<file path="config.mk">
export PLATFORM = ihp-sg13g2
export DESIGN_NAME = audio_cic_decimator
export DESIGN_NICKNAME = d
export VERILOG_FILES = /design/src/rtl/cic_pkg.sv /design/src/rtl/cic_integrator.sv /design/src/rtl/audio_cic_decimator.sv
export SDC_FILE = /design/constraint.sdc
export NUM_CORES = 1
export LEC_CHECK = 0
export BUFFER_PORTS_ARGS = -buffer_cell sg13g2_buf_4
export CORE_MARGIN = 25
export CORE_UTILIZATION = 55
export CTS_CLUSTER_DIAMETER = 120
export DETAILED_ROUTE_END_ITERATION = 16
export GPL_TIMING_DRIVEN = 0
export PLACE_DENSITY_LB_ADDON = 0.2
export SYNTH_ARGS = -nofsm -noshare
export SYNTH_HDL_FRONTEND = slang
export SYNTH_SLANG_ARGS = --single-unit
</file>
<file path="constraint.sdc">
create_clock -name clk -period 6.74 [get_ports clk]
set_input_delay 1.348 -clock clk [delete_from_list [all_inputs] [get_ports clk]]
set_output_delay 1.348 -clock clk [all_outputs]
set_load 0.02 [all_outputs]
</file>
<file path="src/rtl/cic_pkg.sv">
// Shared definitions for the audio CIC decimator.
// Default geometry is 16-bit audio, order 3, decimation by 30 (960 kHz -> 32 kHz).
// acc_width() returns the register growth needed to hold a gain of R^N without
// loss: IN_W + ceil(log2(R^N)).
package cic_pkg;

    localparam int IN_W  = 16;
    localparam int OUT_W = 16;
    localparam int R     = 30;
    localparam int N     = 3;

    function automatic int acc_width(input int in_w, input int n, input int r);
        return in_w + $clog2(r ** n);
    endfunction

    localparam int ACC_W = acc_width(IN_W, N, R);

    typedef logic signed [ACC_W-1:0] acc_t;

    typedef enum logic [1:0] {
        IDLE,
        COMB,
        OUT
    } state_t;

endpackage

</file>
<file path="src/rtl/cic_integrator.sv">
// One CIC integrator stage: a free-running modular accumulator.
// Ports:
//   clk, reset_n  system clock, asynchronous active-low reset
//   en            accumulate strobe (one clk per input sample)
//   add           value added on each strobe
//   acc           accumulator value; wraps at W bits by design
module cic_integrator #(
    parameter int W = 31
) (
    input  logic         clk,
    input  logic         reset_n,
    input  logic         en,
    input  logic [W-1:0] add,
    output logic [W-1:0] acc
);

    always_ff @(posedge clk or negedge reset_n) begin
        if (!reset_n) begin
            acc <= '0;
        end else if (en) begin
            acc <= acc + add;
        end
    end

endmodule

</file>
<file path="src/rtl/audio_cic_decimator.sv">
// CIC decimator feeding the codec controller: N integrators run on every en960k
// sample, every R-th sample the last integrator is snapshotted, and a small FSM
// runs the N comb stages one per clk before publishing a new audio word.
//
// state | meaning
// IDLE  | waiting for a decimation event (go)
// COMB  | evaluating comb stage c, one stage per clk
// OUT   | audio_dat holds the new word, dout_valid high for this clk
//
// Ports:
//   clk, reset_n  system clock, asynchronous active-low reset
//   en960k        input sample strobe, one clk wide
//   din           two's-complement input sample, valid with en960k
//   audio_dat     decimated output word, held between updates
//   dout_valid    one-clk pulse while a fresh audio_dat is presented
//   overrun       sticky: a decimation event arrived while the combs were busy
module audio_cic_decimator #(
    parameter int IN_W  = cic_pkg::IN_W,
    parameter int OUT_W = cic_pkg::OUT_W,
    parameter int R     = cic_pkg::R,
    parameter int N     = cic_pkg::N
) (
    input  logic             clk,
    input  logic             reset_n,
    input  logic             en960k,
    input  logic [IN_W-1:0]  din,
    output logic [OUT_W-1:0] audio_dat,
    output logic             dout_valid,
    output logic             overrun
);

    import cic_pkg::*;

    localparam int ACC_W  = acc_width(IN_W, N, R);
    localparam int DCNT_W = $clog2(R);
    localparam int CW     = (N > 1) ? $clog2(N) : 1;

    logic [ACC_W-1:0]  din_ext;
    logic [ACC_W-1:0]  add   [N];
    logic [ACC_W-1:0]  integ [N];
    logic [ACC_W-1:0]  last_next;
    logic [ACC_W-1:0]  snap;
    logic [DCNT_W-1:0] dcnt;
    logic              go;

    state_t            state, state_next;
    logic [CW-1:0]     c;
    logic [ACC_W-1:0]  x;
    logic [ACC_W-1:0]  dly [N];
    logic [ACC_W-1:0]  comb_y;

    assign din_ext = {{(ACC_W-IN_W){din[IN_W-1]}}, din};

    // Stage k adds the pre-update value of stage k-1, so the chain is pipelined.
    for (genvar k = 0; k < N; k++) begin : g_int
        if (k == 0) begin : g_first
            assign add[k] = din_ext;
        end else begin : g_rest
            assign add[k] = integ[k-1];
        end
        cic_integrator #(.W(ACC_W)) u_int (
            .clk     (clk),
            .reset_n (reset_n),
            .en      (en960k),
            .add     (add[k]),
            .acc     (integ[k])
        );
    end

    // Value the last integrator takes on this strobe, so snap sees the
    // sample that closes the decimation window.
    assign last_next = integ[N-1] + add[N-1];

    always_ff @(posedge clk or negedge reset_n) begin
        if (!reset_n) begin
            dcnt <= '0;
            snap <= '0;
            go   <= 1'b0;
        end else begin
            go <= 1'b0;
            if (en960k) begin
                if (dcnt == DCNT_W'(R-1)) begin
                    dcnt <= '0;
                    snap <= last_next;
                    go   <= 1'b1;
                end else begin
                    dcnt <= dcnt + DCNT_W'(1);
                end
            end
        end
    end

    always_ff @(posedge clk or negedge reset_n) begin
        if (!reset_n) begin
            state <= IDLE;
        end else begin
            state <= state_next;
        end
    end

    always_comb begin
        state_next = state;
        dout_valid = 1'b0;
        case (state)
            IDLE: if (go) state_next = COMB;
            COMB: if (c == CW'(N-1)) state_next = OUT;
            OUT: begin
                dout_valid = 1'b1;
                state_next = IDLE;
            end
            default: state_next = IDLE;
        endcase
    end

    assign comb_y = x - dly[c];

    // audio_dat is loaded on the clk that finishes the last comb, so it is
    // already stable during the OUT clk that carries dout_valid.
    always_ff @(posedge clk or negedge reset_n) begin
        if (!reset_n) begin
            c         <= '0;
            x         <= '0;
            audio_dat <= '0;
            overrun   <= 1'b0;
            for (int k = 0; k < N; k++) dly[k] <= '0;
        end else begin
            case (state)
                IDLE: begin
                    if (go) begin
                        x <= snap;
                        c <= '0;
                    end
                end
                COMB: begin
                    dly[c] <= x;
                    x      <= comb_y;
                    if (c == CW'(N-1)) begin
                        audio_dat <= comb_y[ACC_W-1 -: OUT_W];
                    end else begin
                        c <= c + CW'(1);
                    end
                end
                default: ;
            endcase
            if (go && state != IDLE) overrun <= 1'b1;
        end
    end

endmodule

</file>
### Word level (Yosys, flattened, before mapping)

Index checks and enable logic that the tools add are counted.

| storage, ports and cells | value |
|---|---|
| flip-flop bits (word level) | 275 |
| bits of input ports | 19 |
| output and inout bits | 18 |

| operators by class | value |
|---|---|
| add/sub/neg operators | 6 |
| order comparisons | 2 |
| equal/unequal tests | 7 |
| mux-type cells | 18 |
| bitwise operators | 1 |
| reductions and logical operators | 10 |

Operator list:

| operator | count |
|---|---|
| 2-to-1 mux 31 bit | 4 |
| adder 31 bit | 3 |
| bitwise mux 93 bit | 1 |
| binary-select mux 31 bit (select 2 bit) | 1 |
| demux 31 bit (select 2 bit) | 1 |
| case mux 31 bit (2 select lines) | 1 |
| subtractor 31 bit | 1 |
| 2-to-1 mux 2 bit | 4 |
| case mux 2 bit (2 select lines) | 2 |
| AND reduction 2 bit | 4 |
| inequality test 2 bit, second input constant | 3 |
| adder 5 x 1 -> 5 bit, second input constant | 1 |
| == test 5 bit, second input constant | 1 |
| 2-to-1 mux 5 bit | 1 |
| == test 2 bit, second input constant | 2 |
| nonzero test 2 bit | 2 |
| >= comparator 3 bit, second input constant | 1 |
| < comparator 3 x 1 -> 1 bit, second input constant | 1 |
| 2-to-1 mux 1 bit | 3 |
| NOT 2 -> 3 bit | 1 |
| AND reduction 3 bit | 1 |
| adder 2 x 1 -> 2 bit, second input constant | 1 |
| == test 2 x 1 -> 1 bit, second input constant | 1 |
| logical AND 1 bit | 2 |
| logical NOT 2 bit | 1 |

### Logic depth before layout (Yosys ltp)

Gate-level depths: netlist of run 1.

| logic depth | value |
|---|---|
| word-level depth | 6 |
| depth in mapped cells | 26 |
| gate-level depth less buffers | 18 |

### Modules after synthesis

From an unflattened synthesis of run 1, not the netlist that was laid out.

| unflattened totals | value |
|---|---|
| cell total of the unflattened synthesis | 2247 |
| area total of the unflattened synthesis | 33758.3 sq um |

Modules (own cells, without submodules):

| module | instances | cells each | area each (sq um) | sequential area each (sq um) |
|---|---|---|---|---|
| audio_cic_decimator | 1 | 1260 | 20303.4 | 8916.0 |
| cic_integrator | 3 | 329 | 4485.0 | 1518.7 |

### Worst setup path after synthesis of run 1

OpenSTA, ideal clock, no wires.

| timing | value |
|---|---|
| kind | input to register |
| start | in din[0] |
| end | reg g_int[0].u_int.acc[21] |
| arrival | 3.513 ns |
| data required time | 6.615 ns |
| setup slack | 3.101 ns |
| cell stages on the path | 21 |
| cell sequence | a21oi_1 > o21ai_1 > a221oi_1 > o21ai_1 > o21ai_1 > nand3_1 > a21oi_1 > or2_1 > buf_1 > a221oi_1 > o21ai_1 > o21ai_1 > buf_1 > o21ai_1 > o21ai_1 > nand2_1 > buf_2 > nand3_1 > nor3_2 > a22oi_1 > xnor2_1 |

| on the way | value |
|---|---|
| cells in the longest elaborated chain, start to end | 1 |

RTL lines:

| element | line | RTL |
|---|---|---|
| from (decl) | audio_cic_decimator.sv:26 | `input logic [IN_W-1:0] din,` |
| adder 31 bit | cic_integrator.sv:21 | `acc <= acc + add;` |
| to (signal assigned) | cic_integrator.sv:21 |  |
| to (decl) | cic_integrator.sv:14 | `output logic [W-1:0] acc` |

Every way passes these cells.
A chain may end at the register's enable or synchronous reset.

### Worst setup path after layout of run 1

| timing | value |
|---|---|
| start | in din[0] |
| end | reg g_int[0].u_int.acc[20] |

The elaborated chain is that of the path after synthesis.

==> results of run 1 <==
final cells by class:
| cell class | instances | area, sq um | area share, % |
|---|---|---|---|
| Multi-Input combinational cell | 1379 | 14900 | 43.6 |
| Timing Repair Buffer | 166 | 1430 | 4.18 |
| Buffer | 252 | 1920 | 5.60 |
| Clock buffer | 50 | 2070 | 6.06 |
| Inverter | 74 | 408 | 1.19 |
| Sequential cell | 275 | 13500 | 39.4 |
cell usage after synthesis (2+ instances only):
library cell and count:
dfrbpq_1 275, and3_1 8, mux2_1 122, or4_1 2
nor3_1 51, nand4_1 27, buf_8 2, nor2_1 131
xnor2_1 166, a22oi_1 73, a21o_1 31, buf_4 5
buf_2 10, and2_1 39, nor2b_1 16, nor3_2 3
nand3_1 43, nand3b_1 11, inv_1 73, or2_1 21
nor4_1 15, nand2b_1 25, xor2_1 76, nand2_1 214
and4_1 3, buf_1 235, o21ai_1 188, or3_1 5
a221oi_1 23, a21oi_1 83
cell usage in the layout (no fill, tap or decap), types with 10 or more instances in the layout:
master	netlist	final
nand2_1	214	214
xor2_1	76	76
or2_1	21	21
nand4_1	27	27
and2_1	39	39
inv_1	73	73
nor4_1	15	15
buf_4	5	36
buf_1	235	370
nand3_1	43	43
nand2b_1	25	25
a21oi_1	83	83
buf_2	10	10
dfrbpq_1	275	275
xnor2_1	166	166
nor3_1	51	51
o21ai_1	188	188
nor2b_1	16	16
mux2_1	122	122
nor2_1	131	131
a221oi_1	23	23
nand3b_1	11	11
buf_16	0	41
a22oi_1	73	73
buf_8	2	11
a21o_1	31	31
report_power, final:
part / internal [W] / total [W] / switching, W
registers: 0.00305 / 0.00317 / 0.000125
logic: 0.00160 / 0.00378 / 0.00218
clock network: 0.000978 / 0.00148 / 0.000501
total: 0.00563 / 0.00844 / 0.00281
metrics by stage:
stage	cells	worst slack, ps	hold WS, ps	util [%]	total power (W)
4_1_cts	2196	2710	286	61.9	0.00843
2_1_floorplan	1980	3100	260	-	0.00609
5_1_grt	2196	2390	299	61.9	0.00895
3_3_place_gp	2011	2620	274	56.4	0.00673
6_report	2196	2680	282	61.9	0.00844
3_5_place_dp	2146	2380	279	58.2	0.00693
flip-flops by register name (all words and copies together), names as in the netlist:
register and count:
dly 93, g_int.u_int.acc 93, snap 31, x 31
audio_dat 16, dcnt 5, c 2, state 2
go 1, overrun 1
layer usage:
layer	wire (um)	GRT usage (%)
Metal2	30500	23.4
Metal3	25500	14.6
Metal4	2960	0.541
Metal5	40	0
logic make-up (layout without fill, tap and decap cells):
family / Yosys count / in the layout / share of synthesized area, %
mux: 122 / 122 / 7.21
compound gates: 399 / 399 / 13.0
xor+xnor: 242 / 242 / 11.4
flops: 275 / 275 / 43.9
buf+inv: 326 / 542 / 7.57
simple gates: 616 / 616 / 16.9
worst reg2reg max path: cells and delay by family (launching register included):
| family | cells | stage delay, ps |
|---|---|---|
| simple gates | 5 | 690 |
| mux | 1 | 230 |
| buf+inv | 11 | 2060 |
| flops | 1 | 170 |
| xor+xnor | 2 | 290 |
| compound gates | 4 | 390 |
worst paths after layout:
kind                                            from                                 end  cells past startpoint
max in group asynchronous                    reset_n                 dly[42]$_DFFE_PN0P_                      6
worst min register to register  snap[28]$_DFFE_PN0P_                snap[28]$_DFFE_PN0P_                      2
min in group asynchronous                    reset_n                   x[28]$_DFFE_PN0P_                      3
worst max register to register      c[0]$_DFFE_PN0P_           audio_dat[13]$_DFFE_PN0P_                     23
worst min-delay path            snap[28]$_DFFE_PN0P_                snap[28]$_DFFE_PN0P_                      2
worst max-delay path                          din[0]  g_int[0].u_int.acc[20]$_DFFE_PN0P_                     23
==> summary.md, run 1 <==
| Metric | Value |
|---|---|
| Clock skew | `around 13 ps` |
| Chip Width | `286 um` |
| I/O pins | `37` |
| Vias per cell | `6.42` |
| Max_cap viols | `0` |
| Die area | `about 82,000 sq um` |
| Area of the mapped netlist | `a little over 30,000 sq um` |
| Post-DR wirelength/cell | `between 20 and 30 um` |
| Initial core utilization | `55.6%` |
| Vias | `~14,000` |
| Vias in the first global route | `about 14,000` |
| Primary FF master, synth | `dfrbpq_1` |
| Nets@finish | `between 2,000 and 2,500` |
| Syn_nets | `about 2,000` |
| Hold_buf cts | `0` |
| Top cell type's share of synthesized area | `between 40% and 50%` |
| Post-layout min period | `roughly 4000 ps` |
| Placeable Area | `~55,000 sq um` |
| Area Growth Syn to Fin | `11.4%` |
| Number of placement rows | `62` |
| Startpoint Class | `input pin` |
| Share of layout cells above drive strength 1 | `between 4 and 5%` |
| Crit-path slowest cell | `nand3_1` |
| Detail Route Antenna Nets | `0` |
| Largest net degree at the start of global routing | `9` |
| Slew at the pin with the worst max-slew slack | `394 ps` |
| Grt total ovfl | `0` |
| Status | `finished, final reports clean` |
| Initial detailed-routing violation count | `693` |
| CTS root buf | `buf_8` |
| Max clock buf depth | `3` |
| GRT Total Usage | `approximately a tenth` |
| Critical path peak fanout | `8` |
| Final HPWL DP | `around 46,000 um` |
| Num CTS Buffers | `44` |
| Total negative slack | `0 ps` |
| RSZ-0062 raised after global routing | `no` |
| CP arrival | `approximately 4200 ps` |
| Post-CTS setup buffer count | `0` |
| Most used cell along the critical path | `o21ai_1` |
| Crit end category | `register` |
| Final Setup Violations | `0` |
| Post-Syn Instances | `approximately 2,000` |
| Critical Path RT | `between 6000 and 7000 ps` |
| Mean post-synth cell area | `approximately 16 sq um` |
| Pwr dens | `around 250 nW/um^2` |
| Sequential-to-total area share from yosys stat | `a little over two fifths` |
| Fin. Hold Viols | `0` |
| Period utilization | `about three fifths` |
| Clock Sinks | `around 280` |
| CTS tree | `done` |
| N_taps | `0` |
| DRT Pass-1 Iters | `5` |
| Worst-Skew Late Latency | `310 ps` |
| Ant. Diodes | `0` |
| PortBufs | `31` |
| Routed Wire Length | `around 59,000 um` |
| Count of different cell masters after synthesis | `34` |
| DIE HEIGHT | `around 290 um` |
| Cell area after layout | `~34,000 sq um` |
| Critical path buffers and inverters | `5` |
| Hold Path Class | `register to register` |
| Cts repair resizes | `0` |
| Remaining DRCs | `0` |
| Critical path's largest stage delay | `~240 ps` |
| Setup CP Type | `input pin to register` |
| H-tree levels | `3` |
| Worst VDD drop | `~3400 uV` |
| Final estimated routing congestion in global placement | `0.465` |
| DP Area | `~32,000 sq um` |
| Dominant cells by area after synthesis | `dfrbpq_1 44%, xnor2_1 7.8%, mux2_1 7.2%, buf_1 5.6%, o21ai_1 5.6%` |
| Layout fillers | `around 2,800` |
| Slew HR | `a little over four fifths` |
| CP top delay family | `compound AO/OA/AOI/OAI gates` |
| First-pass GRT wire length | `92,500 um` |
| Synth warn | `1` |
| CTS clk-pin slew, worst paths | `roughly 30 ps` |
| Initial antenna violation count | `0` |
| Crit path cell chain | `buf_4 > a21oi_1 > o21ai_1 > a221oi_1 > o21ai_1 > o21ai_1 > nand3_1 > a21oi_1 > or2_1 > buf_1 > a221oi_1 > o21ai_1 > o21ai_1 > buf_1 > o21ai_1 > o21ai_1 > nand2_1 > buf_2 > buf_1 > nand3_1 > nor3_2 > a22oi_1 > xnor2_1` |
| Yosys top cell by area | `dfrbpq_1` |
| Synthesized flop and latch total | `275` |
| Fin. max-slew vios | `0` |
| Max-fanout violation count | `0` |
| Reg2reg setup slack | `between 2000 and 3000 ps` |
| Max Clock Freq | `246 MHz` |
| Leakage power | `approximately 1500 nW` |
Power figures use the tool's default switching activity.
==> run 2: changes to the inputs <==
==> constraint.sdc (replaced) <==
create_clock -name clk -period 3.4 [get_ports clk]
set_input_delay 0.68 -clock clk [delete_from_list [all_inputs] [get_ports clk]]
set_output_delay 0.68 -clock clk [all_outputs]
set_load 0.02 [all_outputs]
==> run 2 against run 1 <==
  * The flow now finishes with violations (negative setup slack)
  * Register-to-register slack got worse by 2900 ps
  * Setup slack got worse by 2800 ps
  * Clock power increased by 98%
  * Critical endpoint is now audio_dat[13]$_DFFE_PN0P_
==> summary.md, run 2 (same netlist as run 1, synthesis figures left out) <==
| Metric | Value |
|---|---|
| Critical path's largest stage delay | `around 260 ps` |
| GRT Total Usage | `roughly a tenth` |
| Grt total ovfl | `0` |
| Slew HR | `84.2%` |
| Critical path peak fanout | `6` |
| Final HPWL DP | `between 40,000 and 50,000 um` |
| RSZ-0062 raised after global routing | `yes` |
| Worst-Skew Late Latency | `310 ps` |
| Nets@finish | `between 2,000 and 2,500` |
| Hold_buf cts | `0` |
| Area Growth Syn to Fin | `13.6%` |
| Vias per cell | `~6.4` |
| Routed Wire Length | `between 60,000 and 70,000 um` |
| Startpoint Class | `register` |
| CTS root buf | `buf_8` |
| Clock Sinks | `~280` |
| Slew at the pin with the worst max-slew slack | `slightly below 400 ps` |
| Remaining DRCs | `0` |
| Leakage power | `~1500 nW` |
| Chip Width | `~290 um` |
| Top Registers | `dly x93, g_int.u_int.acc x93` |
| Initial antenna violation count | `0` |
| Clock skew | `10.8 ps` |
| Die area | `~82,000 sq um` |
| Detail Route Antenna Nets | `0` |
| Status | `finished, violations left` |
| Vias in the first global route | `approximately 14,000` |
| Vias | `14,400` |
| Largest net degree at the start of global routing | `9` |
| Metal4 WL | `approximately 3800 um` |
| Crit end category | `register` |
| Max clock buf depth | `3` |
| Failing checks | `negative setup slack` |
| Worst VDD drop | `just over 8000 uV` |
| Metal2 wire length | `roughly 31,000 um` |
| Max-fanout violation count | `0` |
| Hold Path Class | `register to register` |
| Total negative slack | `-681 ps` |
| Max Clock Freq | `282 MHz` |
| Number of placement rows | `62` |
| Initial detailed-routing violation count | `815` |
| PortBufs | `31` |
| Min-delay src | `snap[28]$_DFFE_PN0P_` |
| H-tree levels | `3` |
| Setup CP Type | `register to register` |
| Fin. Hold Viols | `0` |
| Final estimated routing congestion in global placement | `around 0.47` |
| Ant. Diodes | `0` |
| I/O pins | `37` |
| Share of layout cells above drive strength 1 | `under 10%` |
| Place WS | `-545 ps` |
| Overall power | `approximately 0.017 W` |
| Commonest non-fill, non-tap cells in the layout | `410 x buf_1, 275 x dfrbpq_1, 214 x nand2_1` |
| DRT Pass-1 Iters | `5` |
| Hold slack final | `around 280 ps` |
| First-pass GRT wire length | `~94,000 um` |
| Pwr dens | `approximately 500 nW/um^2` |
| CTS clk-pin slew, worst paths | `30 ps` |
| Final Setup Violations | `6` |
| Num CTS Buffers | `44` |
| DR top layer | `Metal5` |
| DIE HEIGHT | `between 200 and 300 um` |
| CP startpoint | `c[0]$_DFFE_PN0P_` |
| Period utilization | `104%` |
| CTS tree | `done` |
| Post-DR wirelength/cell | `27.0 um` |
| Placeable Area | `between 50,000 and 60,000 sq um` |
| Setup ws final | `-148 ps` |
| CP arrival | `~3700 ps` |
| Most used cell along the critical path | `buf_4` |
| Max_cap viols | `0` |
| Initial core utilization | `a little under three fifths` |
| N_taps | `0` |
| Commonest non-fill, non-tap cell in the layout | `buf_1` |
| Crit-path slowest cell | `a221oi_1` |
| Fin. max-slew vios | `0` |
| Critical Path RT | `~3600 ps` |
| Post-layout min period | `3550 ps` |
| WL Metal3 | `~26,000 um` |
| Crit Reg-Reg Startpoint | `c[0]$_DFFE_PN0P_` |
-- run 2: changes by cell type in the layout (fill, tap and decap cells not counted), moves of 3 or more --
cell | before | now
a21oi_1 | 83 | 79
a21oi_2 | 1 | 5
buf_1 | 370 | 410
buf_2 | 10 | 21
buf_4 | 36 | 41
buf_8 | 11 | 14
nor3_1 | 51 | 47
nor3_2 | 3 | 7
nor4_1 | 15 | 12
nor4_2 | 1 | 4
-- run 2: per-layer routing --
layer   vias to the layer above  track usage (%)
Metal4                        4            0.808
Metal5                        -                0
Metal2                     6505             23.9
Metal1                     7368                -
Metal3                      497             14.8
-- run 2: area by class of cell --
type	instances	area, sq um
Multi-Input combinational cell	1379	15000
Timing Repair Buffer	226	1980
Sequential cell	275	13500
Inverter	74	408
Clock buffer	50	2070
Fill cell	2748	20400
Buffer	252	1940
-- run 2: path summary, 6_finish.rpt --
check,to,slack [ps],cells after the start
max in group asynchronous,dly[42]$_DFFE_PN0P_,1570,6
hold / removal,snap[28]$_DFFE_PN0P_,280,2
hold reg to reg,snap[28]$_DFFE_PN0P_,280,2
min in group asynchronous,x[28]$_DFFE_PN0P_,950,3
setup reg to reg,audio_dat[13]$_DFFE_PN0P_,-150,28
setup / recovery,audio_dat[13]$_DFFE_PN0P_,-150,28
-- run 2: worst max-delay path: cells and delay by family (launching register included) --
kind	cells	cell delay, ps
compound gates	8	990
xor+xnor	2	290
simple gates	8	900
flops	1	190
buf+inv	10	1030
-- run 2: repair_timing --
action	CTS	global route
endpoints found under the setup margin	15	33
hold endpoints to repair	0	0
cloned	0	0
pin swaps	11	38
gates resized for setup	11	26
setup buffers	39	33
-- run 2: power by group --
group / internal (W) / switching [W] / total (W)
Combinational: 0.00341 / 0.00445 / 0.00786
Sequential: 0.00605 / 0.000252 / 0.00630
Clock: 0.00194 / 0.000993 / 0.00293
-- run 2: per-stage QoR --
stage	std cells	util [%]	instance area [sq um]
6_report	2256	63.1	34900
5_1_grt	2256	63.1	34900
4_1_cts	2235	62.6	34600
3_5_place_dp	2146	58.2	32100
3_3_place_gp	2011	56.4	31200
2_1_floorplan	1980	-	30700
==> run 3: changes to the inputs <==
--- a/config.mk
+++ b/config.mk
@@ -6,7 +6,7 @@
 export NUM_CORES = 1
 export LEC_CHECK = 0
 export BUFFER_PORTS_ARGS = -buffer_cell sg13g2_buf_4
-export CORE_MARGIN = 25
+export CORE_MARGIN = 20
 export CORE_UTILIZATION = 55
 export CTS_CLUSTER_DIAMETER = 120
 export DETAILED_ROUTE_END_ITERATION = 16
==> run 3 against run 2 <==
  * The run still ends with negative setup slack unresolved
  * Clock power is essentially flat
  * Worst hold slack is essentially flat
  * Global-route usage grew 0.56 points
  * First-iteration DRC count shrank 2.8%
  * Total power up 0.28%
  * Sequential cell count stayed put
  * Sequential share of layout area decreased by 0.071 points
  * Fmax increased by 1.8%
  * Non-clock buffer count grew 10
  * Cell count up 0.44%
  * Utilization grew 1.2 points
  * Critical path type unchanged
  * Largest power group unchanged
==> summary.md, run 3 (same netlist as run 1, synthesis figures left out) <==
| Metric | Value |
|---|---|
| Layout fillers | `approximately 2,700` |
| Critical path peak fanout | `6` |
| N_taps | `0` |
| Critical Path RT | `roughly 3600 ps` |
| Cell area after layout | `between 30,000 and 40,000 sq um` |
| Final Setup Violations | `7` |
| Pwr dens | `slightly below 500 nW/um^2` |
| Fin. max-slew vios | `0` |
| Setup CP Type | `register to register` |
| Critical path's largest stage delay | `about 220 ps` |
| Max Clock Freq | `~290 MHz` |
| Leakage power | `~1400 nW` |
| Num CTS Buffers | `44` |
| CTS root buf | `buf_8` |
| Startpoint Class | `register` |
| Final core occ | `about 64%` |
| Hold slack final | `281 ps` |
| Status | `finished, violations left` |
| Initial detailed-routing violation count | `between 700 and 800` |
| Largest net degree at the start of global routing | `9` |
| Grt total ovfl | `0` |
| Clock Sinks | `~280` |
| WL Metal3 | `25,400 um` |
| Post-DR wirelength/cell | `~27 um` |
| Overall power | `between 0.015 and 0.02 W` |
| H-tree levels | `3` |
| RSZ-0062 raised after global routing | `yes` |
| Metal2 wire length | `31,400 um` |
| Top Registers | `dly x93, g_int.u_int.acc x93` |
| Crit-path slowest cell | `a221oi_1` |
| Area Growth Syn to Fin | `13.8%` |
| Commonest non-fill, non-tap cells in the layout | `426 x buf_1, 274 x dfrbpq_1, 214 x nand2_1` |
| Remaining DRCs | `0` |
| Failing checks | `negative setup slack` |
| Vias in the first global route | `~14,000` |
| Initial antenna violation count | `0` |
| GRT Total Usage | `between 10 and 15%` |
| Max-fanout violation count | `0` |
| CTS clk-pin slew, worst paths | `~30 ps` |
| FF+latch area | `~13,000 sq um` |
| Slew HR | `between 80% and 90%` |
| Worst VDD drop | `roughly 11,000 uV` |
| Max clock buf depth | `3` |
| Placed insts | `between 2,000 and 2,500` |
| Commonest non-fill, non-tap cell in the layout | `buf_1` |
| Setup ws final | `-85.0 ps` |
| Die area | `approximately 76,000 sq um` |
| Number of placement rows | `slightly above 60` |
| Clock skew | `between 10 and 15 ps` |
| Chip Width | `276 um` |
| CP arrival | `3650 ps` |
| Detail Route Antenna Nets | `0` |
| Vias per cell | `approximately 6.4` |
| DP Area | `~32,000 sq um` |
| Vias | `roughly 14,000` |
| Nets@finish | `~2,300` |
| Period utilization | `102%` |
| Worst-Skew Late Latency | `around 310 ps` |
| Crit end category | `register` |
| Share of layout cells above drive strength 1 | `~6.0%` |
| Slew at the pin with the worst max-slew slack | `~430 ps` |
| Metal4 WL | `~3600 um` |
| Fin. Hold Viols | `0` |
| Placeable Area | `54,300 sq um` |
| Finished Layout Cells | `about 2,300` |
| PortBufs | `31` |
| Footprint of the multi-input gates | `15,000 sq um` |
| Max_cap viols | `0` |
| Hold Path Class | `register to register` |
| Initial core utilization | `56.5%` |
| Final estimated routing congestion in global placement | `0.477` |
| CTS tree | `done` |
| Routed Wire Length | `60,400 um` |
| First-pass GRT wire length | `between 90,000 and 100,000 um` |
| Ant. Diodes | `0` |
| Post-layout min period | `around 3500 ps` |
| Final HPWL DP | `around 46,000 um` |
| DIE HEIGHT | `roughly 280 um` |
| DRT Pass-1 Iters | `5` |
| Reg2reg setup slack | `-80 ps` |
| I/O pins | `37` |
-- run 3: changes by cell type in the layout (fill, tap and decap cells not counted), moves of 2 or more --
| cell | before | now |
|---|---|---|
| nor4_2 | 4 | 6 |
| buf_4 | 41 | 39 |
| nor4_1 | 12 | 10 |
| nor3_1 | 47 | 45 |
| buf_1 | 410 | 426 |
| nor3_2 | 7 | 9 |
| buf_2 | 21 | 18 |
-- run 3: repair_timing --
item	CTS	global route
setup buffers	48	30
endpoints found under the setup margin	17	35
hold buffers	0	0
pin swaps	13	27
gates resized for setup	13	22
-- run 3: worst paths after layout --
path / from / endpoint / cells past startpoint
max: c[1]$_DFFE_PN0P_ / audio_dat[13]$_DFFE_PN0P_ / 28
min: snap[27]$_DFFE_PN0P_ / snap[27]$_DFFE_PN0P_ / 2
max reg2reg: c[1]$_DFFE_PN0P_ / audio_dat[13]$_DFFE_PN0P_ / 28
min reg2reg: snap[27]$_DFFE_PN0P_ / snap[27]$_DFFE_PN0P_ / 2
max in group asynchronous: reset_n / snap[15]$_DFFE_PN0P_ / 5
min in group asynchronous: reset_n / g_int[1].u_int.acc[28]$_DFFE_PN0P_ / 3
-- run 3: worst max-delay path, delay by kind of cell (launching register included) --
family,cells,cell delay [ps]
xor+xnor,2,290
compound gates,9,1070
simple gates,7,710
flops,1,190
buf+inv,10,1080
-- run 3: where the power goes --
group | switching (W) | internal [W]
Clock | 0.000983 | 0.00194
Sequential | 0.000248 | 0.00605
Combinational | 0.00448 | 0.00344
-- run 3: cell type report --
type | instances | area share, %
multi-input combinational | 1379 | 43.0
clock buffer | 50 | 5.93
sequential | 275 | 38.6
buffer | 252 | 5.53
inverter | 74 | 1.17
timing repair buffer | 236 | 5.80
-- run 3: stage by stage --
| step | setup TNS [ps] | setup WS [ps] |
|---|---|---|
| floorplan | 0 | 429 |
| global placement | -575 | -119 |
| detailed placement | -6780 | -568 |
| CTS | -12.1 | -10.7 |
| global route | -2750 | -309 |
| finish | -385 | -85.0 |
-- run 3: metal layers --
metal / GRT usage (%) / part of all wire [%] / vias up
Metal1: - / - / 7387
Metal2: 25.8 / 52 / 6547
Metal3: 15.4 / 42 / 502
Metal4: 0.679 / 5.9 / 4
Metal5: 0 / 0.074 / -
